### src/rtl/mant_norm_seq_pkg.sv
// rtl/mant_norm_seq_pkg.sv - widths, exponent limit and FSM states for the mantissa normalizer
package mant_norm_seq_pkg;

  localparam int MW = 25;
  localparam int EW = 8;
  localparam logic [EW-1:0] EXP_MAX = {EW{1'b1}};

  typedef enum logic [2:0] {
    ST_IDLE   = 3'd0,
    ST_ADD    = 3'd1,
    ST_NORM_R = 3'd2,
    ST_NORM_L = 3'd3,
    ST_DONE   = 3'd4
  } state_t;

endpackage

### src/rtl/mant_addsub.sv
// rtl/mant_addsub.sv - combinational mantissa add or magnitude subtract
module mant_addsub
  import mant_norm_seq_pkg::*;
(
  input  logic [MW-1:0] a_i,
  input  logic [MW-1:0] b_i,
  input  logic          op_sub_i,
  output logic [MW:0]   res_o,
  output logic          b_gt_a_o
);

  // Result carries one extra bit so an addition carry is visible to the normalizer.
  always_comb begin
    b_gt_a_o = op_sub_i && (b_i > a_i);
    if (!op_sub_i) begin
      res_o = {1'b0, a_i} + {1'b0, b_i};
    end else if (b_i > a_i) begin
      res_o = {1'b0, b_i - a_i};
    end else begin
      res_o = {1'b0, a_i - b_i};
    end
  end

endmodule

### src/rtl/mant_norm_seq.sv
// rtl/mant_norm_seq.sv - sequential add/sub with one-bit-per-cycle normalization
module mant_norm_seq
  import mant_norm_seq_pkg::*;
(
  input  logic            clk,
  input  logic            clear,
  input  logic            start,
  output logic            ready,
  input  logic [2*MW-1:0] saved_mants,
  input  logic            op_sub,
  input  logic [EW-1:0]   exp_in,
  output logic [MW-1:0]   mant_out,
  output logic [EW-1:0]   exp_out,
  output logic            sign_flip,
  output logic            zero,
  output logic            overflow,
  output logic            underflow,
  output logic            done
);

  state_t        state_q, state_d;
  logic [MW-1:0] a_q, a_d, b_q, b_d;
  logic          sub_q, sub_d;
  logic [EW-1:0] exp_in_q, exp_in_d;
  logic [MW:0]   acc_q, acc_d;
  logic [EW-1:0] exp_q, exp_d;
  logic          flip_q, flip_d;
  logic [MW-1:0] mant_q, mant_d;
  logic [EW-1:0] expo_q, expo_d;
  logic          zero_q, zero_d, ovf_q, ovf_d, unf_q, unf_d;

  logic [MW:0]   sum;
  logic          b_gt_a;
  logic [EW-1:0] exp_inc;
  logic [MW:0]   acc_shl;

  mant_addsub u_addsub (
    .a_i      (a_q),
    .b_i      (b_q),
    .op_sub_i (sub_q),
    .res_o    (sum),
    .b_gt_a_o (b_gt_a)
  );

  // State register; clear drops back to idle and wipes every result.
  always_ff @(posedge clk) begin
    if (clear) begin
      state_q <= ST_IDLE;
    end else begin
      state_q <= state_d;
    end
  end

  // Working and result registers.
  always_ff @(posedge clk) begin
    if (clear) begin
      a_q      <= '0;
      b_q      <= '0;
      sub_q    <= 1'b0;
      exp_in_q <= '0;
      acc_q    <= '0;
      exp_q    <= '0;
      flip_q   <= 1'b0;
      mant_q   <= '0;
      expo_q   <= '0;
      zero_q   <= 1'b0;
      ovf_q    <= 1'b0;
      unf_q    <= 1'b0;
    end else begin
      a_q      <= a_d;
      b_q      <= b_d;
      sub_q    <= sub_d;
      exp_in_q <= exp_in_d;
      acc_q    <= acc_d;
      exp_q    <= exp_d;
      flip_q   <= flip_d;
      mant_q   <= mant_d;
      expo_q   <= expo_d;
      zero_q   <= zero_d;
      ovf_q    <= ovf_d;
      unf_q    <= unf_d;
    end
  end

  // Next-state and datapath: results are written on the edge that enters DONE.
  always_comb begin
    state_d  = state_q;
    a_d      = a_q;
    b_d      = b_q;
    sub_d    = sub_q;
    exp_in_d = exp_in_q;
    acc_d    = acc_q;
    exp_d    = exp_q;
    flip_d   = flip_q;
    mant_d   = mant_q;
    expo_d   = expo_q;
    zero_d   = zero_q;
    ovf_d    = ovf_q;
    unf_d    = unf_q;
    exp_inc  = (exp_q == EXP_MAX) ? EXP_MAX : exp_q + 1'b1;
    acc_shl  = {acc_q[MW-1:0], 1'b0};

    case (state_q)
      ST_IDLE: begin
        if (start) begin
          a_d      = saved_mants[2*MW-1:MW];
          b_d      = saved_mants[MW-1:0];
          sub_d    = op_sub;
          exp_in_d = exp_in;
          flip_d   = 1'b0;
          mant_d   = '0;
          expo_d   = '0;
          zero_d   = 1'b0;
          ovf_d    = 1'b0;
          unf_d    = 1'b0;
          state_d  = ST_ADD;
        end
      end
      ST_ADD: begin
        acc_d  = sum;
        exp_d  = exp_in_q;
        flip_d = b_gt_a;
        if (sum == '0) begin
          zero_d  = 1'b1;
          state_d = ST_DONE;
        end else if (sum[MW]) begin
          state_d = ST_NORM_R;
        end else if (sum[MW-1]) begin
          mant_d  = sum[MW-1:0];
          expo_d  = exp_in_q;
          state_d = ST_DONE;
        end else begin
          state_d = ST_NORM_L;
        end
      end
      ST_NORM_R: begin
        exp_d = exp_inc;
        if (exp_inc == EXP_MAX) begin
          ovf_d  = 1'b1;
          mant_d = '0;
        end else begin
          mant_d = acc_q[MW:1];
        end
        expo_d  = exp_inc;
        state_d = ST_DONE;
      end
      ST_NORM_L: begin
        // Each shift lands in DONE as soon as the hidden bit arrives, so k shifts cost k edges.
        // A nonzero accumulator reaches the hidden bit within MW-1 shifts.
        if (acc_q[MW-1]) begin
          mant_d  = acc_q[MW-1:0];
          expo_d  = exp_q;
          state_d = ST_DONE;
        end else if (exp_q > EW'(1)) begin
          acc_d = acc_shl;
          exp_d = exp_q - 1'b1;
          if (acc_shl[MW-1]) begin
            mant_d  = acc_shl[MW-1:0];
            expo_d  = exp_q - 1'b1;
            state_d = ST_DONE;
          end
        end else begin
          unf_d   = 1'b1;
          mant_d  = acc_q[MW-1:0];
          expo_d  = '0;
          state_d = ST_DONE;
        end
      end
      ST_DONE: begin
        state_d = ST_IDLE;
      end
      default: begin
        state_d = ST_IDLE;
      end
    endcase
  end

  assign ready     = (state_q == ST_IDLE);
  assign done      = (state_q == ST_DONE);
  assign mant_out  = mant_q;
  assign exp_out   = expo_q;
  assign sign_flip = flip_q;
  assign zero      = zero_q;
  assign overflow  = ovf_q;
  assign underflow = unf_q;

endmodule

### config.mk
export PLATFORM = ihp-sg13g2
export DESIGN_NAME = mant_norm_seq
export DESIGN_NICKNAME = d
export VERILOG_FILES = /design/src/rtl/mant_norm_seq_pkg.sv /design/src/rtl/mant_addsub.sv /design/src/rtl/mant_norm_seq.sv
export SDC_FILE = /design/constraint.sdc
export NUM_CORES = 1
export LEC_CHECK = 0
export ABC_AREA = 1
export BUFFER_PORTS_ARGS = -buffer_cell sg13g2_buf_2
export CORE_MARGIN = 22
export CORE_UTILIZATION = 46
export DETAILED_ROUTE_END_ITERATION = 10
export PLACE_DENSITY = 0.77
export RECOVER_POWER = 50
export SLEW_MARGIN = 20
export SYNTH_ARGS = -nofsm -noshare
export SYNTH_HDL_FRONTEND = slang
export SYNTH_SLANG_ARGS = --single-unit
### constraint.sdc
create_clock -name clk -period 2.5 [get_ports clk]
set_input_delay 0.5 -clock clk [delete_from_list [all_inputs] [get_ports clk]]
set_output_delay 0.5 -clock clk [all_outputs]
set_load 0.01 [all_outputs]
# After elaboration in Yosys (flattened, before gate mapping)
# Cells that the tools add are included.
[word_totals]
mem_bits_ro = 0
output_inout_bits = 39
register_bits = 133
wordCells = 98
latchBits = 0
ram_bits = 0
input_bits = 62
n_memories = 0
[op_classes]
n_div = 0
magnitude_cmp = 2
n_shift = 0
bitwise = 0
reduce_logical = 18
eq_ne = 16
mul = 0
n_mux = 43
n_addsub = 5
[op_table]
columns = ["op", "count"]
rows = [
  ["$mux 25", 9],
  ["$pmux 25 s4", 1],
  ["$mux 8", 10],
  ["$mux 26", 3],
  ["$pmux 26 s2", 1],
  ["$sub 25x25->25", 2],
  ["$pmux 8 s4", 1],
  ["$add 25x25->26", 1],
  ["$logic_not 26->1", 1],
  ["$gt 25x25->1", 1],
  ["$pmux 8 s3", 1],
  ["$mux 3", 7],
  ["$ne 2x2->1 const B", 9],
  ["$eq 8x8->1 const B", 2],
  ["$pmux 3 s4", 1],
  ["$reduce_and 3->1", 4],
  ["$add 8x1->8 const B", 1],
  ["$gt 8x1->1 const B", 1],
  ["$pmux 1 s2", 4],
  ["$reduce_bool 2->1", 4],
  ["$sub 8x1->8 const B", 1],
  ["$eq 3x2->1 const B", 2],
  ["$reduce_and 2->1", 3],
  ["$reduce_and 6->1", 1],
  ["9 further kinds", 13],
]

# Depth between registers and ports, before layout
# Gate-level depths: netlist of run 1.
[logic_depth]
depth_word = 7
depth_mapped = 36
ltp_nobuf = 35

# Cells and area by module
# From an unflattened synthesis of run 1, not the netlist that was laid out.
[hier_totals]
hier_cells = 1526
hier_area_um2 = 18378.4
[modules_own_cells]
columns = ["mod", "instances", "cells_per_inst", "area_per_inst_um2", "seq_area_each_um2"]
rows = [
  ["mant_norm_seq", 1, 834, 12779.7, 6515.5],
  ["mant_addsub", 1, 692, 5598.7, 0.0],
]

# Least setup slack after synthesis of run 1
# OpenSTA, ideal clock, no wires.
[synth_timing]
kind = "reg-to-reg"
start = "register a_q[12]"
end = "register state_q[2]"
t_arrival_ps = 2272
setup_time_ps = 122
setup_slack_ps = 107
synth_period_minus_slack_ps = 2393
stages_incl_launch_ff = 34
cell_sequence = "dfrbpq_1 -> inv_2 -> nand2_2 -> nand2_2 -> nand2b_2 -> inv_4 -> nand2_2 -> inv_2 -> nand2_2 -> nor2_2 -> nand2_2 -> nand3_1 -> nand2_2 -> nand2_2 -> buf_8 -> buf_8 -> nand2_2 -> nand3_1 -> nand2_2 -> xnor2_1 -> nor2_1 -> nand3_1 -> nor2_1 -> nor2b_2 -> nand2_2 -> nor2_2 -> nand3_1 -> nor2_1 -> nand3_1 -> nor2b_1 -> nand3_1 -> nand2_2 -> nand2_2 -> a21oi_2"
[synth_via]
elab_chain_len = 7
elab_cells_between_ends = 11
classes_between = "3 x add/sub; 1 x order compare; 6 x mux; 1 x reduce/logical"
[synth_lines]
columns = ["element", "line_no", "rtl"]
rows = [
  ["start: declaration", "mant_norm_seq.sv:22", "logic [MW-1:0] a_q, a_d, b_q, b_d;"],
  ["start signal: assignment", "mant_norm_seq.sv:57", "a_q <= '0;"],
  ["start signal: assignment", "mant_norm_seq.sv:70", "a_q <= a_d;"],
  ["$sub 25x25->25 (tied with other cells)", "mant_addsub.sv:20", "res_o = {1'b0, a_i - b_i};"],
  ["$mux 25", "mant_addsub.sv:17", "end else if (b_i > a_i) begin"],
  ["$mux 26 (*)", "mant_addsub.sv:15", "if (!op_sub_i) begin"],
  ["parallel branches: the longest is 2 deep, another holds $logic_not 26->1", "n/a", ""],
  ["$mux 3 (*)", "mant_norm_seq.sv:123", "if (sum == '0) begin"],
  ["$pmux 3 s4 (*)", "mant_norm_seq.sv:103", "case (state_q)"],
  ["end signal: assignment", "mant_norm_seq.sv:50", "state_q <= state_d;"],
  ["end: declaration", "mant_norm_seq.sv:21", "state_t state_q, state_d;"],
]
# Every way passes the cells marked *.
# A chain may end at the register's enable or synchronous reset.

# Worst setup path after layout of run 1
[layout_timing]
start = "register b_q[12]"
end = "register expo_q[4], in the netlist exp_out[4]"
[layout_via]
elab_chain_len = 6
elab_cells_between_ends = 11
classes_between = "3 x add/sub; 1 x order compare; 3 x eq/ne; 2 x mux; 2 x reduce/logical"
[layout_lines]
columns = ["element", "line_no", "rtl"]
rows = [
  ["start: declaration", "mant_norm_seq.sv:22", ""],
  ["start signal: assignment", "mant_norm_seq.sv:58", "b_q <= '0;"],
  ["start signal: assignment", "mant_norm_seq.sv:71", "b_q <= b_d;"],
  ["$sub 25x25->25 (tied with other cells)", "mant_addsub.sv:20", ""],
  ["$mux 25", "mant_addsub.sv:17", ""],
  ["$mux 26 (*)", "mant_addsub.sv:15", ""],
  ["$logic_not 26->1", "mant_norm_seq.sv:123", ""],
  ["$ne 2x2->1 (no source line)", "n/a", ""],
  ["$reduce_and 6->1 (no source line) (*)", "n/a", ""],
  ["end signal: assignment", "mant_norm_seq.sv:78", "expo_q <= expo_d;"],
  ["end: declaration", "mant_norm_seq.sv:29", "logic [EW-1:0] expo_q, expo_d;"],
]
# Every way passes the cells marked *; elsewhere a longest branch is shown, timed or not.

==> results of run 1 <==
[state kept, by name, summed over array words and instances, names as in the netlist]
signal     cells
acc_q         26
underflow      1
exp_out        8
b_q           25
exp_q          8
sub_q          1
overflow       1
exp_in_q       8
sign_flip      1
zero           1
a_q           25
mant_out      25
state_q        3
[cells by family after synthesis]
group / after synthesis / share of synthesized area (%)
AND/OR/NAND/NOR: 614 / 29.0
AO/OA/AOI/OAI: 429 / 22.4
buffers and inverters: 311 / 11.2
flip-flops: 133 / 36.3
XOR/XNOR: 14 / 1.13
other: 1 / 0.0404
[cell usage in the layout, fill, tap and decap left out, drive strengths merged, types with 35 or more instances in the layout]
| cell | synthesis | routed |
|---|---|---|
| a21oi | 241 | 241 |
| buf | 65 | 672 |
| dfrbpq | 133 | 133 |
| inv | 246 | 251 |
| nand2 | 231 | 231 |
| nand3 | 60 | 60 |
| nor2 | 213 | 213 |
| nor3 | 35 | 35 |
| o21ai | 160 | 160 |
| tiehi | 1 | 133 |
[worst min path at each step]
stage,cells after the start,start,endpoint,slack [ps]
after floorplan,2,acc_q[0]$_SDFFE_PP0P_,acc_q[0]$_SDFFE_PP0P_,280
after global placement,2,acc_q[0]$_SDFFE_PP0P_,acc_q[0]$_SDFFE_PP0P_,290
after detailed placement,2,acc_q[0]$_SDFFE_PP0P_,acc_q[0]$_SDFFE_PP0P_,300
after CTS,3,exp_in[4],exp_in_q[4]$_SDFFE_PP0P_,280
after global routing,2,clear,mant_out[21]$_SDFFE_PP0P_,270
final,2,acc_q[0]$_SDFFE_PP0P_,acc_q[0]$_SDFFE_PP0P_,300
[final cells by class]
| cell class | count | share of cell area [%] |
|---|---|---|
| sequential | 133 | 25.9 |
| multi-input combinational | 1057 | 38.2 |
| tie | 133 | 3.82 |
| inverter | 246 | 5.76 |
| timing repair buffer | 623 | 20.3 |
| clock inverter | 5 | 0.108 |
| clock buffer | 49 | 5.96 |
[worst reg2reg max path: cells and delay by family (launching register included)]
| family | cells | stage delay (ps) |
|---|---|---|
| flip-flops | 1 | 220 |
| AND/OR/NAND/NOR | 11 | 850 |
| buffers and inverters | 20 | 1390 |
| AO/OA/AOI/OAI | 5 | 380 |
| XOR/XNOR | 1 | 110 |
[power by group]
| part | switching (mW) | total [mW] | internal, mW |
|---|---|---|---|
| Combinational | 4.91 | 8.60 | 3.69 |
| Clock | 0.840 | 2.74 | 1.90 |
| Sequential | 0.320 | 4.15 | 3.83 |
| Total | 6.07 | 15.5 | 9.42 |
[metal layers]
layer	routed length [µm]	vias up	GRT usage, %
Metal5	27	-	0
Metal4	4390	7	0.646
Metal3	19300	658	15.5
Metal2	25300	5687	29.3
Metal1	-	6356	-
[per-stage QoR]
| stage | instances | utilization (%) | hold slack, ps | area, µm² | total power [mW] |
|---|---|---|---|---|---|
| floorplan | 1634 | - | 279 | 18900 | 8.29 |
| global placement | 2063 | 57.2 | 292 | 22200 | 10.7 |
| detailed placement | 2063 | 57.2 | 295 | 22200 | 10.9 |
| CTS | 2251 | 64.4 | 277 | 25000 | 14.7 |
| global route | 2246 | 65.1 | 270 | 25200 | 16.5 |
| finish | 2246 | 65.1 | 299 | 25200 | 15.5 |
[repair_timing]
action / CTS / global route
resized for setup: 58 / 72
pin swaps: 34 / 33
setup buffers: 135 / 14
endpoints found under the setup margin: 40 / 51
==> flow_summary_export.csv, run 1 <==
group,metric,value,unit
sta,fmax,0.325,GHz
detailed_routing,routed_wl,49000,µm
sta,worst_pin_slew,360,ps
worst_hold_path,worstHoldPathType,"register to register",
detailed_routing,drtIter0Drc,936,
critical_path,required,2740,ps
floorplanning,die_area,0.0583,mm²
floorplanning,die_x,242,µm
logic_synthesis,synth_top_cells_by_area,"dfrbpq_1 36%, a21oi_1 12%, o21ai_1 8.1%",
critical_path,rr_endpoint,"exp_out[4]$_SDFFE_PP0P_",
detailed_routing,ant_nets,0,
clocking,cts-root-buf,"buf_8",
detailed_routing,num_vias,12708,
floorplanning,initial_utilization,46.3,%
critical_path,critPathSlowestCell,"dfrbpq_2",
detailed_routing,drc,0,
outcome,status,"complete, but fails checks",
clocking,hold_buffers,0,
sta,fanout_violations,1,
finish,area_delta_synth_final,40.7,%
finish,n_antenna_cell,0,
critical_path,crit_arrival,3320,ps
floorplanning,die_h,242,µm
detailed_routing,drtPass1Iterations,7,
critical_path,cp-start-kind,"register",
grt,antenna_found_initial,0,
critical_path,end_kind,"register",
sta,slew_violations,0,
logic_synthesis,yosysWarnings,1,
placement,dpl.hpwl,35600,µm
logic_synthesis,synth_common_cells,"240 x a21oi_1, 211 x inv_1, 183 x nand2_1",
sta,period_minus_slack,3070,ps
logic_synthesis,synth.most_common_cell,"a21oi_1",
power,leakage,998,nW
power,power_density,614,mW/mm²
logic_synthesis,synth_area_per_cell,11.9,µm²
floorplanning,rows,52,
clocking,clock-sinks,133,
finish,nFillCells,2050,
logic_synthesis,synth_area_leader_cell,"dfrbpq_1",
clocking,clk_pin_slew,30,ps
critical_path,crit_end,"exp_out[4]$_SDFFE_PP0P_",
detailed_routing,drt-wirelength-per-cell,21.8,µm
critical_path,crit_type,"register to register",
critical_path,slowest_delay,220,ps
logic_synthesis,yosysSeqAreaShare,36.3,%
grt,grt_overflow,0,
sta,fin_tns_setup,-19510,ps
placement,port_buffers,100,
floorplanning,nWellTaps,0,
logic_synthesis,ys_ff_latch,133,
sta,hold_violations,0,
critical_path,cp_max_fo,8,
finish,layout.nets,2305,
floorplanning,coreArea,0.0388,mm²
sta,relSlewSlack,85.7,%
finish,drive_above_1_share,16.3,%
clocking,clk_latency,380,ps
critical_path,crit_top_cell,"buf_1",
critical_path,path_depth,37,
clocking,cts_tree,"built",
grt,grt_pass1_wl,76400,µm
critical_path,rr_worst_depth,37,
grt,grt_pass1_vias,12182,
power,ir_worst_vdd,16.8,mV
sta,setup-violations-final,42,
placement,finalWeightedCongestion,0.531,
clocking,htreeDepth,5,
logic_synthesis,ys.flop_type,"dfrbpq_1",
job,cap_violations,0,
logic_synthesis,synth_area,0.0179,mm²
grt,grt_start_max_net_pins,17,
logic_synthesis,syn_inst,1502,
sta,fin_skew,11.3,ps
sta,fin_ws,-573,ps
critical_path,cp_top_family,"buffers and inverters",
critical_path,cp-startpoint,"b_q[12]$_SDFFE_PP0P_",
outcome,violations,"fanout limit, setup timing",
critical_path,reg2reg_from,"b_q[12]$_SDFFE_PP0P_",
finish,multi_input_area,0.00963,mm²
critical_path,crit_buf_inv,20,
clocking,clockBufferDepth,3,
critical_path,ff2ff_setup_slack,-570,ps
finish,regArea,0.00655,mm²
placement,dp_slack,-338,ps
clocking,cts_buffers,49,
sta,rsz0062_at_grt,"yes",
floorplanning,io_pins,101,
logic_synthesis,ys_types,36,
grt,grt_usage,11.0,%
logic_synthesis,synth_top_area_share,36.3,%
sta,period_share,123,%
detailed_routing,via_per_inst,5.66,
No activity file was read; power rests on OpenSTA's default activity.
==> inputs of run 2 (changes only) <==
SETUP_SLACK_MARGIN = 0.5   (was default)
==> run 2 against run 1 <==
  * Wire length is 3.1% higher
  * Largest cell class unchanged
  * Sequential share of layout area is 0.52 points lower
  * Hold slack better by 0.73 ps
  * First-iteration DRC count is 1.7% higher
  * Final area is 2.3% higher
  * Total power is 3.5% higher
  * Core utilization is 1.5 points higher
  * The flow still finishes with violations (fanout limit, setup timing)
  * Die area stayed put
  * Fmax is 3.3% higher
  * Combinational power is 6.4% higher
==> flow_summary_export.csv, run 2 (same netlist as run 1, synthesis figures left out) <==
group,metric,value,unit
sta,fmax,0.336,GHz
placement,finalWeightedCongestion,0.518,
detailed_routing,ant_nets,0,
grt,grt_pass1_vias,11953,
grt,antenna_found_initial,0,
sta,worst_pin_slew,308,ps
sta,fin_skew,11.0,ps
sta,relSlewSlack,87.7,%
clocking,clk_latency,370,ps
outcome,violations,"fanout limit, setup timing",
clocking,htreeDepth,5,
placement,placedCellCount,2062,
floorplanning,die_area,0.0583,mm²
outcome,status,"complete, but fails checks",
floorplanning,nWellTaps,0,
finish,largest_register_ff_count,26,
sta,period_minus_slack,2970,ps
detailed_routing,num_vias,13019,
worst_hold_path,min-delay-start,"exp_in[3]",
clocking,cts-root-buf,"buf_8",
placement,dpl.hpwl,35700,µm
worst_hold_path,min_path_cells,3,
floorplanning,die_x,242,µm
detailed_routing,drtPass1Iterations,5,
grt,grt_overflow,0,
worst_hold_path,hold_end,"exp_in_q[3]$_SDFFE_PP0P_",
clocking,clock-sinks,133,
grt,grt_pass1_wl,73700,µm
clocking,hold_buffers,0,
sta,hold_violations,0,
finish,drive_above_1_share,19.9,%
floorplanning,coreArea,0.0388,mm²
critical_path,cp-start-kind,"register",
power,comb_power_share,57.0,%
sta,rsz0062_at_grt,"yes",
grt,grt_usage,10.5,%
critical_path,required,2740,ps
floorplanning,io_pins,101,
clocking,clockBufferDepth,3,
critical_path,ff2ff_setup_slack,-470,ps
finish,nFillCells,1941,
critical_path,rr_worst_depth,34,
finish,area_delta_synth_final,43.9,%
detailed_routing,drtIter0Drc,952,
placement,port_buffers,100,
critical_path,crit_top_cell,"buf_1",
clocking,cts_buffers,49,
power,intPower,9.73,mW
finish,top_register,"acc_q",
sta,setup-violations-final,48,
critical_path,reg2reg_from,"b_q[14]$_SDFFE_PP0P_",
finish,fin_cells,2261,
power,switchingPower,6.31,mW
detailed_routing,routed_wl,50500,µm
critical_path,crit_type,"register to register",
worst_hold_path,worstHoldPathType,"input port to register",
sta,fanout_violations,1,
sta,fin_tns_setup,-14220,ps
critical_path,crit_arrival,3220,ps
power,clkPwrFrac,17.0,%
critical_path,critPathSlowestCell,"dfrbpq_2",
sta,slew_violations,0,
clocking,clk_pin_slew,30,ps
power,leakage,995,nW
finish,layout_common_cells,"521 x buf_1, 209 x a21oi_1, 200 x inv_1",
detailed_routing,drc,0,
critical_path,slowest_delay,190,ps
power,p_seq_share,25.9,%
floorplanning,rows,52,
job,cap_violations,0,
finish,n_antenna_cell,0,
detailed_routing,drt-wirelength-per-cell,22.3,µm
finish,layout.nets,2318,
finish,final_common_cell,"buf_1",
critical_path,cp_max_fo,7,
floorplanning,initial_utilization,46.3,%
floorplanning,die_h,242,µm
clocking,cts_tree,"built",
power,p_sw_share,39.3,%
power,ir_worst_vdd,14.7,mV
critical_path,rr_endpoint,"mant_out[8]$_SDFFE_PP0P_",
grt,grt_start_max_net_pins,17,
sta,fin_ws,-475,ps
power,power_density,621,mW/mm²
sta,period_share,119,%
critical_path,end_kind,"register",
detailed_routing,via_per_inst,5.76,
run 2: worst max path at each step:
stage / from / endpoint / slack, ps / depth (start not counted)
6_report: b_q[14]$_SDFFE_PP0P_ / mant_out[8]$_SDFFE_PP0P_ / -470 / 34
5_1_grt: b_q[14]$_SDFFE_PP0P_ / state_q[1]$_SDFFE_PP0P_ / -710 / 32
4_1_cts: b_q[4]$_SDFFE_PP0P_ / state_q[2]$_SDFFE_PP0P_ / -220 / 30
3_5_place_dp: b_q[3]$_SDFFE_PP0P_ / state_q[1]$_SDFFE_PP0P_ / -260 / 33
3_3_place_gp: a_q[0]$_SDFFE_PP0P_ / state_q[2]$_SDFFE_PP0P_ / -260 / 31
2_1_floorplan: a_q[12]$_SDFFE_PP0P_ / state_q[2]$_SDFFE_PP0P_ / 130 / 33
run 2: what timing repair did:
action / in CTS / in global routing
pin swaps: 49 / 68
endpoints found under the setup margin: 52 / 67
resized for setup: 107 / 102
setup buffers: 75 / 68
run 2: power groups by stage:
| stage | registers (mW) | logic [mW] | clock network, mW |
|---|---|---|---|
| final | 4.16 | 9.15 | 2.73 |
| after CTS | 4.13 | 7.94 | 2.75 |
| after global routing | 4.21 | 9.88 | 2.86 |
| after floorplan | 4.08 | 4.41 | 0 |
| after global placement | 4.11 | 6.70 | 0 |
| after detailed placement | 4.14 | 6.87 | 0 |
run 2: cell type report:
| cell class | instances | area [µm²] | area share [%] |
|---|---|---|---|
| multi-input cells | 1057 | 9900 | 38.4 |
| flip-flops and latches | 133 | 6560 | 25.4 |
| repair buffers | 636 | 5370 | 20.8 |
| clock buffers | 51 | 1520 | 5.88 |
| inverters | 246 | 1470 | 5.70 |
| tie cells | 133 | 965 | 3.74 |
| clock inverters | 5 | 27.2 | 0.105 |
run 2: metal layers:
layer   up-vias  wire (µm)  global-route usage, %
Metal5        -          2                      0
Metal1     6373          -                      -
Metal4        2       5270                  0.549
Metal2     5857      25500                   27.7
Metal3      787      19700                   15.2
run 2: critical path: cells and delay by family (launching register included):
kind	cells	cell delay [ps]
and+or+nand+nor	13	1050
buffers and inverters	18	1200
AOI/OAI and AO/OA	2	200
xor gates and xnor gates	1	160
DFF	1	190
run 2: through the flow:
| step | utilization (%) | setup slack, ps | total power [mW] | area [µm²] | hold slack, ps |
|---|---|---|---|---|---|
| after floorplan | - | 126 | 8.48 | 19000 | 279 |
| after global routing | 66.6 | -712 | 16.9 | 25800 | 265 |
| final | 66.6 | -475 | 16.0 | 25800 | 300 |
| after global placement | 57.5 | -257 | 10.8 | 22300 | 294 |
| after detailed placement | 57.5 | -257 | 11.0 | 22300 | 301 |
| after CTS | 64.4 | -222 | 14.8 | 25000 | 270 |
==> inputs of run 3 (changes only) <==
CORE_UTILIZATION = 30   (was 46)
PLACE_DENSITY = 0.57   (was 0.77)
==> run 3 against run 2 <==
  * The flow still finishes with violations (fanout limit, setup timing)
  * Critical path depth down 2
  * Sequential share of layout area about the same
  * Total power down 1.0%
  * Final area down 0.24%
  * Fmax up 1.8%
  * Die area up 43%
  * Hold slack worse by 1.1 ps
  * First-iteration DRC count down 27%
  * Wire length down 2.6%
==> flow_summary_export.csv, run 3 (same netlist as run 1, synthesis figures left out) <==
group,metric,value,unit
critical_path,required,2750,ps
sta,period_minus_slack,2920,ps
floorplanning,nWellTaps,0,
detailed_routing,drt-wirelength-per-cell,21.9,µm
clocking,cts_tree,"built",
floorplanning,die_area,0.0833,mm²
sta,rsz0062_at_grt,"yes",
placement,dp_slack,-350,ps
grt,grt_pass1_vias,11911,
detailed_routing,drt-metal2-wl,25900,µm
placement,port_buffers,100,
critical_path,cp_top_family,"simple AND/OR/NAND/NOR gates",
detailed_routing,wl_metal4,2420,µm
floorplanning,coreArea,0.0591,mm²
detailed_routing,drtIter0Drc,691,
detailed_routing,via_per_inst,5.34,
finish,layout.nets,2303,
critical_path,crit_top_cell,"nand2_2",
outcome,violations,"fanout limit, setup timing",
finish,largest_register_ff_count,26,
sta,setup-violations-final,43,
detailed_routing,ant_nets,0,
finish,area_delta_synth_final,43.5,%
detailed_routing,num_vias,12007,
clocking,clk_latency,380,ps
critical_path,slowest_delay,180,ps
grt,grt_usage,7.62,%
sta,fin_ws,-423,ps
critical_path,cp-start-kind,"register",
power,leakage,2210,nW
finish,nFillCells,3817,
sta,fanout_violations,1,
critical_path,crit_type,"register to register",
floorplanning,die_h,289,µm
clocking,clk_pin_slew,30,ps
sta,fmax,0.342,GHz
sta,worst_pin_slew,446,ps
sta,fin_skew,21.0,ps
floorplanning,rows,64,
job,cap_violations,0,
sta,holdWs,299,ps
sta,slew_violations,0,
clocking,hold_buffers,0,
detailed_routing,wl_metal3,20800,µm
detailed_routing,drc,0,
finish,design_area,0.0258,mm²
sta,hold_violations,0,
outcome,status,"complete, but fails checks",
worst_hold_path,worstHoldPathType,"input port to register",
critical_path,critPathSlowestCell,"dfrbpq_1",
sta,relSlewSlack,82.2,%
critical_path,cp_max_fo,4,
power,power_density,616,mW/mm²
clocking,clock-sinks,133,
critical_path,crit_buf_inv,4,
clocking,htreeDepth,5,
detailed_routing,routed_wl,49200,µm
clocking,cts-root-buf,"buf_8",
finish,drive_above_1_share,20.0,%
floorplanning,initial_utilization,30.4,%
power,ir_worst_vdd,25.3,mV
finish,final_common_cell,"buf_1",
floorplanning,io_pins,101,
finish,regArea,0.00654,mm²
clocking,cts_buffers,49,
grt,grt_pass1_wl,75700,µm
placement,finalWeightedCongestion,0.498,
grt,antenna_found_initial,0,
finish,layout_common_cells,"494 x buf_1, 218 x a21oi_1, 203 x inv_1",
critical_path,end_kind,"register",
placement,postPlaceCellArea,0.0225,mm²
critical_path,crit_arrival,3170,ps
placement,dpl.hpwl,38700,µm
grt,grt_start_max_net_pins,17,
detailed_routing,drtPass1Iterations,5,
floorplanning,die_x,289,µm
grt,grt_overflow,0,
finish,n_antenna_cell,0,
clocking,clockBufferDepth,3,
sta,period_share,117,%
finish,top_register,"acc_q",
finish,multi_input_area,0.00990,mm²
[run 3: changes by cell type in the layout (fill, tap and decap cells not counted), sizes merged]
cell and delta:
buf -14
[run 3: what timing repair did]
| action | in CTS | in global routing |
|---|---|---|
| setup endpoints to repair | 53 | 68 |
| setup buffers | 81 | 26 |
| gates resized for setup | 107 | 99 |
| cloned | 0 | 0 |
| pin swaps | 35 | 44 |
[run 3: final timing paths]
check / start / end / slack, ps / depth (start not counted)
max reg2reg: a_q[0]$_SDFFE_PP0P_ / state_q[2]$_SDFFE_PP0P_ / -420 / 32
max: a_q[0]$_SDFFE_PP0P_ / state_q[2]$_SDFFE_PP0P_ / -420 / 32
min: exp_in[3] / exp_in_q[3]$_SDFFE_PP0P_ / 300 / 3
min reg2reg: acc_q[0]$_SDFFE_PP0P_ / acc_q[0]$_SDFFE_PP0P_ / 310 / 2
[run 3: metal layers]
layer | vias to the layer above | track usage, % | share of wire, %
Metal1 | 6346 | - | -
Metal5 | - | 0 | 0.17
Metal3 | 360 | 11.8 | 42
Metal2 | 5293 | 19.2 | 53
Metal4 | 8 | 0.345 | 4.9
[run 3: final cells by class]
cell class	instances	share of cell area (%)
multi-input cells	1057	38.5
flip-flops and latches	133	25.4
repair buffers	621	20.7
clock buffers	52	5.92
inverters	246	5.65
tie cells	133	3.75
clock inverters	5	0.106
[run 3: per-stage QoR]
step	instances	power, mW	util (%)	TNS [ps]
finish	2247	15.9	43.6	-7600
global route	2247	17.0	43.6	-17960
CTS	2221	15.1	42.6	-4850
detailed placement	2083	11.3	38.0	-7070
global placement	2083	11.2	38.0	-3990
floorplan	1634	8.48	-	0
[run 3: where the power goes]
part / switching [mW] / total, mW / internal (mW)
clock network: 0.837 / 2.75 / 1.91
registers: 0.309 / 4.13 / 3.82
logic: 4.92 / 8.99 / 4.07
total: 6.07 / 15.9 / 9.81
[run 3: worst reg2reg max path: cells and delay by family, from the launching register on]
family                    cells  stage delay (ps)
AOI/OAI and AO/OA             3              320
xor gates and xnor gates      1              120
buffers and inverters         4              410
DFF                           1              180
and+or+nand+nor              24             1790
